`src/rtl/simd_ctrl_v2.sv`:
```
// simd_ctrl_v2 -- instruction sequencer for an N-PE SIMD matrix-multiply array.
//
// Accepts one 32-bit instruction at a time (VALID/READY handshake, ready only
// while idle) and drives the per-PE control lines and register-file row
// addresses that load operands, run a K-step multiply-accumulate and store
// results. Every output is a register; an accepted instruction shows its
// effect on the cycle after acceptance.
//
// Ports
//   CLK          in   clock, rising edge
//   RSTN         in   synchronous active-low reset
//   INSTR[31:0]  in   [2:0] opcode, [3 +: LOGN] row index, [31] broadcast
//   INSTR_VALID  in   instruction offered
//   INSTR_READY  out  high only in IDLE
//   MAC_EN[N]    out  per-PE accumulate enable
//   RST_MUL[N]   out  per-PE accumulator clear
//   WRITE_MAT[N] out  per-PE operand write strobe
//   MAT_MUX[N]   out  per-PE operand source (1 = A row)
//   MATAB_MUX    out  regfile bank select (0 = B, 1 = A)
//   DOUT_MUX     out  route results into C regfile
//   SEQ_A/B/C    out  row addresses (LOGN bits each)
//   K_CNT        out  current MAC step (LOGK bits)
//   DONE         out  one-cycle op-complete pulse
//   ERR          out  sticky illegal-instruction flag
//   HALTED       out  halted until reset
module simd_ctrl_v2 #(
    parameter int N    = 16,
    parameter int K    = 16,
    parameter int LOGN = $clog2(N),
    parameter int LOGK = $clog2(K)
) (
    input  logic            CLK,
    input  logic            RSTN,
    input  logic [31:0]     INSTR,
    input  logic            INSTR_VALID,
    output logic            INSTR_READY,
    output logic [N-1:0]    MAC_EN,
    output logic [N-1:0]    RST_MUL,
    output logic [N-1:0]    WRITE_MAT,
    output logic [N-1:0]    MAT_MUX,
    output logic            MATAB_MUX,
    output logic            DOUT_MUX,
    output logic [LOGN-1:0] SEQ_A,
    output logic [LOGN-1:0] SEQ_B,
    output logic [LOGN-1:0] SEQ_C,
    output logic [LOGK-1:0] K_CNT,
    output logic            DONE,
    output logic            ERR,
    output logic            HALTED
);

    typedef enum logic [2:0] {
        S_IDLE  = 3'd0,
        S_LOAD  = 3'd1,
        S_MAC   = 3'd2,
        S_STORE = 3'd3,
        S_HALT  = 3'd4
    } state_t;

    localparam logic [2:0] OP_NOP   = 3'd0;
    localparam logic [2:0] OP_LDB   = 3'd1;
    localparam logic [2:0] OP_LDA   = 3'd2;
    localparam logic [2:0] OP_MMUL  = 3'd3;
    localparam logic [2:0] OP_STORE = 3'd4;
    localparam logic [2:0] OP_HALT  = 3'd5;

    localparam logic [N-1:0]    ALL_ONES = {N{1'b1}};
    localparam logic [N-1:0]    ONE      = {{(N-1){1'b0}}, 1'b1};
    localparam logic [LOGK-1:0] K_LAST   = LOGK'(K - 1);
    // Step before the last one: seeing it means the next cycle carries DONE.
    localparam logic [LOGK-1:0] K_PENULT = LOGK'(K - 2);

    state_t            r_state;
    logic              r_ready;
    logic [N-1:0]      r_mac_en;
    logic [N-1:0]      r_rst_mul;
    logic [N-1:0]      r_write_mat;
    logic [N-1:0]      r_mat_mux;
    logic              r_matab_mux;
    logic              r_dout_mux;
    logic [LOGN-1:0]   r_seq_a;
    logic [LOGN-1:0]   r_seq_b;
    logic [LOGN-1:0]   r_seq_c;
    logic [LOGK-1:0]   r_k_cnt;
    logic              r_done;
    logic              r_err;
    logic              r_halted;

    logic [2:0]        w_op;
    logic [LOGN-1:0]   w_idx;
    logic              w_bcast;
    logic              w_is_load;
    logic              w_idx_bad;
    logic              w_illegal;
    logic [N-1:0]      w_onehot;
    logic              w_unused;

    assign w_op      = INSTR[2:0];
    assign w_idx     = INSTR[3 +: LOGN];
    assign w_bcast   = INSTR[31];
    assign w_is_load = (w_op == OP_LDB) || (w_op == OP_LDA);
    // The index only addresses a row for loads; other opcodes ignore it.
    assign w_idx_bad = w_is_load && ({1'b0, w_idx} >= (LOGN + 1)'(N));
    assign w_illegal = (w_op > OP_HALT) || w_idx_bad;
    assign w_onehot  = ONE << w_idx;
    assign w_unused  = &{1'b0, INSTR};

    always_ff @(posedge CLK) begin
        if (!RSTN) begin
            r_state     <= S_IDLE;
            r_ready     <= 1'b1;
            r_mac_en    <= '0;
            r_rst_mul   <= ALL_ONES;
            r_write_mat <= '0;
            r_mat_mux   <= '0;
            r_matab_mux <= 1'b1;
            r_dout_mux  <= 1'b0;
            r_seq_a     <= '0;
            r_seq_b     <= '0;
            r_seq_c     <= '0;
            r_k_cnt     <= '0;
            r_done      <= 1'b0;
            r_err       <= 1'b0;
            r_halted    <= 1'b0;
        end else begin
            // Strobes default low; each state below re-asserts what it grants.
            r_done      <= 1'b0;
            r_mac_en    <= '0;
            r_write_mat <= '0;
            r_mat_mux   <= '0;
            r_dout_mux  <= 1'b0;

            case (r_state)
                S_IDLE: begin
                    if (INSTR_VALID) begin
                        if (w_illegal) begin
                            // Consumed but otherwise a no-op apart from ERR.
                            r_err <= 1'b1;
                        end else begin
                            case (w_op)
                                OP_NOP: begin
                                    r_done <= 1'b1;
                                end
                                OP_LDB: begin
                                    r_state     <= S_LOAD;
                                    r_ready     <= 1'b0;
                                    r_rst_mul   <= '0;
                                    r_matab_mux <= 1'b0;
                                    r_seq_b     <= w_idx;
                                    r_write_mat <= w_bcast ? ALL_ONES : w_onehot;
                                    r_done      <= 1'b1;
                                end
                                OP_LDA: begin
                                    r_state     <= S_LOAD;
                                    r_ready     <= 1'b0;
                                    r_rst_mul   <= '0;
                                    r_matab_mux <= 1'b1;
                                    r_seq_a     <= w_idx;
                                    r_seq_c     <= w_idx;
                                    r_mat_mux   <= ALL_ONES;
                                    r_write_mat <= ALL_ONES;
                                    r_done      <= 1'b1;
                                end
                                OP_MMUL: begin
                                    r_state   <= S_MAC;
                                    r_ready   <= 1'b0;
                                    r_rst_mul <= '0;
                                    r_mac_en  <= ALL_ONES;
                                    r_k_cnt   <= '0;
                                end
                                OP_STORE: begin
                                    r_state    <= S_STORE;
                                    r_ready    <= 1'b0;
                                    r_rst_mul  <= ALL_ONES;
                                    r_dout_mux <= 1'b1;
                                    r_done     <= 1'b1;
                                end
                                default: begin
                                    r_state   <= S_HALT;
                                    r_ready   <= 1'b0;
                                    r_rst_mul <= '0;
                                    r_halted  <= 1'b1;
                                end
                            endcase
                        end
                    end
                end
                S_MAC: begin
                    if (r_k_cnt == K_LAST) begin
                        r_state   <= S_IDLE;
                        r_ready   <= 1'b1;
                        r_rst_mul <= ALL_ONES;
                        r_k_cnt   <= '0;
                    end else begin
                        r_mac_en <= ALL_ONES;
                        r_k_cnt  <= r_k_cnt + 1'b1;
                        r_done   <= (r_k_cnt == K_PENULT);
                    end
                end
                S_LOAD, S_STORE: begin
                    r_state   <= S_IDLE;
                    r_ready   <= 1'b1;
                    r_rst_mul <= ALL_ONES;
                end
                default: begin
                    // HALT: only reset leaves this state.
                    r_state <= S_HALT;
                end
            endcase
        end
    end

    assign INSTR_READY = r_ready;
    assign MAC_EN      = r_mac_en;
    assign RST_MUL     = r_rst_mul;
    assign WRITE_MAT   = r_write_mat;
    assign MAT_MUX     = r_mat_mux;
    assign MATAB_MUX   = r_matab_mux;
    assign DOUT_MUX    = r_dout_mux;
    assign SEQ_A       = r_seq_a;
    assign SEQ_B       = r_seq_b;
    assign SEQ_C       = r_seq_c;
    assign K_CNT       = r_k_cnt;
    assign DONE        = r_done;
    assign ERR         = r_err;
    assign HALTED      = r_halted;

endmodule

```
`config.mk`:
```
export PLATFORM = ihp-sg13g2
export DESIGN_NAME = simd_ctrl_v2
export DESIGN_NICKNAME = d
export VERILOG_FILES = /design/src/rtl/simd_ctrl_v2.sv
export SDC_FILE = /design/constraint.sdc
export NUM_CORES = 1
export LEC_CHECK = 0
export BUFFER_PORTS_ARGS = -buffer_cell sg13g2_buf_2
export CORE_ASPECT_RATIO = 1.5
export CORE_MARGIN = 25
export CORE_UTILIZATION = 45
export DETAILED_ROUTE_END_ITERATION = 10
export GPL_ROUTABILITY_DRIVEN = 0
export GPL_TIMING_DRIVEN = 0
export PLACE_DENSITY = 0.78
export SYNTH_ARGS = -nofsm -noshare
export SYNTH_HDL_FRONTEND = slang
export SYNTH_SLANG_ARGS = --single-unit
```
`constraint.sdc`:
```
create_clock -name CLK -period 1.4 [get_ports CLK]
set_input_delay 0.07 -clock CLK [delete_from_list [all_inputs] [get_ports CLK]]
set_output_delay 0.07 -clock CLK [all_outputs]
set_load 0.02 [all_outputs]
```
Word level (Yosys, flattened, before mapping) --
Cells that the tools add are included.
Storage, ports and cells: word-level logic and storage cells 89, output and inout port bits 86, register bits 85
Operators by class: order comparisons 1, shift operators 1, add/sub/neg operators 1, equality and inequality tests 14, muxes and demuxes 35, bitwise operators 5, reductions and logical operators 18
Operator list (number):
- 16-bit 2-to-1 mux | 9
- 16-bit one-hot mux with 2 select lines | 3
- 16-bit one-hot mux with 3 select lines | 1
- 4-bit AND reduction | 6
- 4-bit 2-to-1 mux | 4
- 1-bit by 4-bit left shift with 16-bit output, first input constant | 1
- 3-bit by 2-bit equality test with 1-bit output, second input constant | 4
- 3-bit one-hot mux with 4 select lines | 1
- 2-bit inequality test, second input constant | 5
- 1-bit 2-to-1 mux | 9
- 3-bit 2-to-1 mux | 3
- 3-bit one-hot mux with 3 select lines | 1
- 4-bit equality test, second input constant | 2
- 4-bit one-hot mux with 2 select lines | 1
- 4-bit OR reduction | 2
- 3-bit by 1-bit equality test with 1-bit output, second input constant | 2
- 3-bit zero test | 2
- 1-bit inverter | 5
- 5-bit AND reduction | 1
- 5-bit OR reduction | 1
- 4-bit by 1-bit adder with 4-bit output, second input constant | 1
- 1-bit one-hot mux with 2 select lines | 2
- 2-bit nonzero test | 2
- 2-bit OR reduction | 2
- 5 further kinds | 5

Logic depth before layout (Yosys ltp) --
Gate-level depths: netlist of run 1.
word-level depth 6, depth in mapped cells 6, gate-level depth less buffers 4

Least setup slack after synthesis of run 1 --
OpenSTA, ideal clock, no wires.
path type register to register, from register r_state[2], to register r_write_mat[15], in the netlist WRITE_MAT[15], stages on the path, launching flop included 7, path buffers 2, slack 418 ps, arrival time 860 ps, cell sequence dfrbpq_1 nor2_2 nand3_1 or3_1 buf_4 buf_16 a21oi_2
Between the ends: longest elaborated chain between the ends 3
RTL lines:
- start, declared | RTL line 73 | state_t r_state;
- start signal, assigned | RTL line 110 | r_state <= S_IDLE;
- start signal, assigned | RTL line 145 | r_state <= S_LOAD;
- start signal, assigned | RTL line 154 | r_state <= S_LOAD;
- 3-bit zero test | RTL line 133 | case (r_state)
- 1-bit inverter (no source line)
- 4-bit OR reduction (no source line)
- end signal, assigned | RTL line 150 | r_write_mat <= w_bcast ? ALL_ONES : w_onehot;
- end, declared | RTL line 77 | logic [N-1:0] r_write_mat;
Every way passes these cells. A chain may end at the register's enable or synchronous reset.

Worst setup path after layout of run 1 --
from register r_state[2], to register r_write_mat[10], in the netlist WRITE_MAT[10]
Same word-level chain as after synthesis.

==> out/qor.txt, run 1 <==
Num tapcells - 0
Num CTS Buffers - 9
Total wire length - 8.98 mm
Worst Setup End Kind - flop
Area contributors post-synth - dfrbpq_1 (51%), buf_1 (11%), a21oi_1 (5.7%)
# DRC - 0
Final Max Tran Viols - 0
Vias in the first global route - 1852
Initial antenna violation count - 0
First-pass GRT wire length - 13.2 mm
Largest area contributor in the netlist - dfrbpq_1
Setup TNS - 0 ns
FP Rows - 29
Worst skew pair latency - 0.22 ns
ANT nets after route - 0
Clk slew on worst S/H paths - 0.04 ns
Tot GR Track Use - 0.0613
Final Cycle Share - 0.889
RSZ-0062 raised after global routing - no
Post-layout nets - 439
Period minus WS final - 1.24 ns
Commonest non-fill, non-tap cell in the layout - buf_2
Ant. Diodes - 0
Post-Synthesis Cells - 241
Synth Cell Area - 3820 um^2
Fin. Hold Viols - 0
Sink count of the clock tree - 40
I/O pins - 121
DR vias - 1904
Clock root cell - buf_4
Worst Tran Pin Value - 0.282 ns
DPL Wire Length - 7.80 mm
Mean Syn Cell Area - 15.8 um^2
Yosys reg bits - 40
Worst endpoint required time - 1.49 ns
WP data arrival - 1.34 ns
Max Fclk - 804 MHz
Most frequent cells in the layout - buf_2 (95), buf_1 (77), dfrbpq_1 (40), tiehi (40), a21oi_1 (24)
Area of the core - 8160 um^2
Worst min-delay path category - in2reg
CP Class - reg2reg
CTS Buffer Depth - 2
DR vias/cell - 4.74
Die height - 163 um
CTS tree - done
Initial drt markers - 107
Hold_buf cts - 0
Seq/Total Area, Yosys - 0.513
Crit path largest cell delay - 0.21 ns
Startpoint type of the worst setup path - flop
Top-area cell type share of the netlist area - 0.513
Critical path, cell by cell - nor2_2, nand3_1, or3_1, buf_4, buf_16, buf_1, a21oi_2
Worst Path Max Fanout - 8
Filler cell count - 454
Fin cells - 402
Wire length per cell - 22.3 um
Ys flop type - dfrbpq_1
Placed insts - 392
Worst slew margin relative to its limit - 0.887
R2R depth - 7
Slowest cell on the critical path - dfrbpq_1
VDD IR max - 5970 uV
Pleak - 209 nW
Congestion Overflow GR - 0
Final setup fails - 0
Hold path depth - 4
First-pass detailed-route iteration total - 4
Share of layout cells above drive strength 1 - 0.306
Synth warnings - 1
Status - finished clean
Htree depth - 3
Initial core utilization - 0.468
DIE AREA - 20400 um^2
Max-fanout violation count - 0
Power per Cell Area - 456 nW/um^2
Cell variety after synth - 30
Die width - 125 um
I/O Buffers - 92
Max Cap Viol - 0
Max Clock Skew - 0.00287 ns
Pin count of the biggest net entering global routing - 9
Syn-to-layout area delta - 36.7%
==> worst max-delay path: cells and delay by family (launching register included) <==
kind                   cells  cell delay (ns)
AO/OA/AOI/OAI              1             0.09
AND/OR/NAND/NOR            3             0.46
flip-flops                 1             0.21
buffers and inverters      3             0.35
==> area by class of cell <==
type / count / area, um^2 / share of cell area
inverters: 5 / 27.2 / 0.00522
flip-flops and latches: 40 / 1960 / 0.376
multi-input cells: 133 / 1320 / 0.252
repair buffers: 113 / 987 / 0.189
clock buffers: 9 / 131 / 0.0250
plain buffers: 62 / 508 / 0.0974
tie cells: 40 / 290 / 0.0556
==> repair_timing <==
action	CTS	global route
resized for setup	0	0
setup buffers	0	1
endpoints found under the setup margin	0	8
==> where the power goes <==
| group | switching, mW | internal, mW |
|---|---|---|
| clock | 0.230 | 0.235 |
| combinational | 0.199 | 0.126 |
| sequential | 0.0124 | 1.58 |
| total | 0.442 | 1.94 |
==> metrics by stage <==
stage | hold slack (ns) | power (mW) | worst slack (ns) | utilization | cell area [um^2]
finish | 0.0893 | 2.38 | 0.156 | 0.640 | 5220
global route | 0.0813 | 2.47 | 0.108 | 0.640 | 5220
global placement | 0.274 | 1.91 | 0.257 | 0.605 | 4940
detailed placement | 0.276 | 1.93 | 0.0521 | 0.623 | 5080
floorplan | 0.201 | 1.80 | 0.418 | - | 4100
CTS | 0.0756 | 2.40 | 0.0252 | 0.639 | 5210
==> metal layers <==
layer / wire length (um) / global-route usage / part of all wire / vias up
Metal1: - / - / - / 1076
Metal2: 5790 / 0.189 / 0.64 / 797
Metal3: 2980 / 0.0713 / 0.33 / 31
Metal4: 217 / 0 / 0.024 / 0
Metal5: 0 / 0 / 0 / -
==> logic make-up after synthesis <==
group	count (synthesis)	share of synthesized area
AO/OA/AOI/OAI	45	0.124
XOR/XNOR	1	0.00380
buffers and inverters	67	0.140
flip-flops	40	0.513
multiplexers	4	0.0190
other	1	0.00190
AND/OR/NAND/NOR	83	0.198
==> cell usage after synthesis (2+ instances only) <==
master / count
nand2b_1: 8
a21oi_2: 11
nor2_1: 10
mux2_1: 4
buf_1: 56
inv_1: 5
nor3_1: 5
and2_1: 7
a22oi_1: 2
dfrbpq_1: 40
buf_2: 3
nor2_2: 2
a21oi_1: 24
nor2b_1: 6
nand3_1: 9
nand2_1: 19
nand4_1: 6
o21ai_1: 8
or3_1: 4
buf_4: 2
==> worst paths after layout <==
check                     startpoint                        to  slack [ns]
max          r_state[2]$_SDFFE_PN0P_  WRITE_MAT[10]$_SDFF_PP0_        0.16
min                         INSTR[2]       DOUT_MUX$_SDFF_PP0_        0.09
max reg2reg  r_state[2]$_SDFFE_PN0P_  WRITE_MAT[10]$_SDFF_PP0_        0.16
min reg2reg         ERR$_SDFFE_PN0P_          ERR$_SDFFE_PN0P_        0.28
==> registers in the layout, indices dropped and copies added, names as in the netlist, 3 cells and up <==
signal / cells
WRITE_MAT: 16
K_CNT: 4
SEQ_B: 4
SEQ_C: 4
r_state: 3
Power figures use the tool's default switching activity.
==> run 2: changes to the inputs <==
==> config.mk (replaced) <==
export PLATFORM = ihp-sg13g2
export DESIGN_NAME = simd_ctrl_v2
export DESIGN_NICKNAME = d
export VERILOG_FILES = /design/src/rtl/simd_ctrl_v2.sv
export SDC_FILE = /design/constraint.sdc
export NUM_CORES = 1
export LEC_CHECK = 0
export ABC_AREA = 0
export CORE_ASPECT_RATIO = 1.5
export CORE_MARGIN = 25
export CORE_UTILIZATION = 45
export CTS_CLUSTER_SIZE = 7
export DETAILED_ROUTE_END_ITERATION = 10
export DONT_BUFFER_PORTS = 1
export GPL_ROUTABILITY_DRIVEN = 0
export GPL_TIMING_DRIVEN = 0
export PLACE_DENSITY = 0.61
export SYNTH_ARGS = -nofsm -noshare
export SYNTH_HDL_FRONTEND = slang
export SYNTH_SLANG_ARGS = --single-unit
==> out/qor.txt, run 2 (synthesis gave the netlist of run 1 again) <==
Setup TNS - 0 ns
Status - finished clean
Final instance area - 4380 um^2
Cell family with most CP delay - simple AND/OR/NAND/NOR gates
CTS tree - done
Post-layout nets - 346
Max-fanout violation count - 0
I/O Buffers - 0
Most frequent cells in the layout - buf_1 (76), dfrbpq_1 (40), tiehi (40)
Num CTS Buffers - 9
Max Fclk - 799 MHz
DR vias - 1682
Initial antenna violation count - 0
DPL Wire Length - 7.11 mm
I/O pins - 121
Htree depth - 3
Worst Tran Pin Value - 0.277 ns
Pleak - 249 nW
Final Max Tran Viols - 0
Register area - 1960 um^2
Worst min-delay path category - in2reg
Dpl cell area - 4240 um^2
Tot GR Track Use - 0.0580
WP data arrival - 1.35 ns
Max Cap Viol - 0
FP Rows - 29
VDD IR max - 7290 uV
Syn-to-layout area delta - 14.6%
Max Clock Skew - 0.00625 ns
Num tapcells - 0
Filler cell count - 496
Clock root cell - buf_4
Wire length per cell - 27.0 um
WL Metal3 - 2.73 mm
Congestion Overflow GR - 0
Commonest non-fill, non-tap cell in the layout - buf_1
DR vias/cell - 5.44
Worst skew pair latency - 0.22 ns
ANT nets after route - 0
Slowest cell on the critical path - dfrbpq_1
Worst Path Max Fanout - 8
First-pass GRT wire length - 12.2 mm
WL Metal2 - 5.33 mm
Die height - 163 um
Share of layout cells above drive strength 1 - 0.100
Max reg flops - 16
Layout Utilization - 0.537
Power per Cell Area - 531 nW/um^2
Critical path, cell by cell - nor2_2, nand3_1, or3_1, buf_4, buf_16, buf_1, a21oi_2
First-pass detailed-route iteration total - 4
Area of the multi-input gates - 1320 um^2
Total wire length - 8.35 mm
CP Buf/Inv Count - 3
Worst slew margin relative to its limit - 0.890
Sink count of the clock tree - 40
Worst endpoint required time - 1.49 ns
CTS Buffer Depth - 2
Initial drt markers - 119
Metal4 wire length - 287 um
Startpoint type of the worst setup path - flop
Fin. Hold Viols - 0
RSZ-0062 raised after global routing - no
Hold_buf cts - 0
CP Class - reg2reg
Final Cycle Share - 0.894
DIE AREA - 20400 um^2
Crit path largest cell delay - 0.21 ns
Vias in the first global route - 1550
# DRC - 0
Area of the core - 8160 um^2
Initial core utilization - 0.468
Pin count of the biggest net entering global routing - 9
Final setup fails - 0
Period minus WS final - 1.25 ns
Worst Setup End Kind - flop
Die width - 125 um
Ant. Diodes - 0
Clk slew on worst S/H paths - 0.04 ns
run 2: cell count changes in the layout (fill, tap and decap cells not counted), sizes merged:
cell | before | now
buf | 184 | 91
run 2: final timing paths:
kind / slack [ns] / cells after the start / end / start
worst min register to register: 0.36 / 2 / ERR$_SDFFE_PN0P_ / ERR$_SDFFE_PN0P_
worst max-delay path: 0.15 / 7 / WRITE_MAT[10]$_SDFF_PP0_ / r_state[2]$_SDFFE_PN0P_
worst min-delay path: 0.01 / 2 / SEQ_B[2]$_SDFFE_PN0P_ / RSTN
worst max register to register: 0.15 / 7 / WRITE_MAT[10]$_SDFF_PP0_ / r_state[2]$_SDFFE_PN0P_
run 2: routing by layer:
metal   vias up  global-route usage  share of wire
Metal1      891                   -              -
Metal2      738               0.180           0.64
Metal3       53              0.0666           0.33
Metal4        0                   0          0.034
Metal5        -                   0              0
run 2: stage by stage:
step	setup WS (ns)	hold slack, ns	total power [mW]	std cells
after floorplan	0.418	0.201	1.80	280
after global placement	0.205	0.250	1.85	280
after detailed placement	0.00376	0.250	1.86	299
after CTS	0.00364	0.00246	2.34	308
after global routing	0.0741	0.00705	2.42	309
final	0.148	0.0135	2.33	309
run 2: cell type report:
type,count,area share
multi-input combinational,133,0.301
tie,40,0.0663
sequential,40,0.448
buffer,62,0.116
clock buffer,9,0.0299
inverter,5,0.00622
timing repair buffer,20,0.0332
run 2: timing repair:
item / 4_1_cts / 5_1_grt
gates resized for setup: 0 / 0
endpoints found under the setup margin: 0 / 8
setup buffers: 0 / 1
run 2: where the power goes:
part / internal, mW / total (mW) / switching, mW
clock: 0.235 / 0.480 / 0.244
sequential: 1.58 / 1.61 / 0.0323
combinational: 0.0732 / 0.236 / 0.162
run 2: worst reg2reg max path, stage delays in order (launching register included):
cell and delay, ns:
dfrbpq_1 0.21, nor2_2 0.16, nand3_1 0.13, or3_1 0.18, buf_4 0.10, buf_16 0.08, buf_1 0.17, a21oi_2 0.09
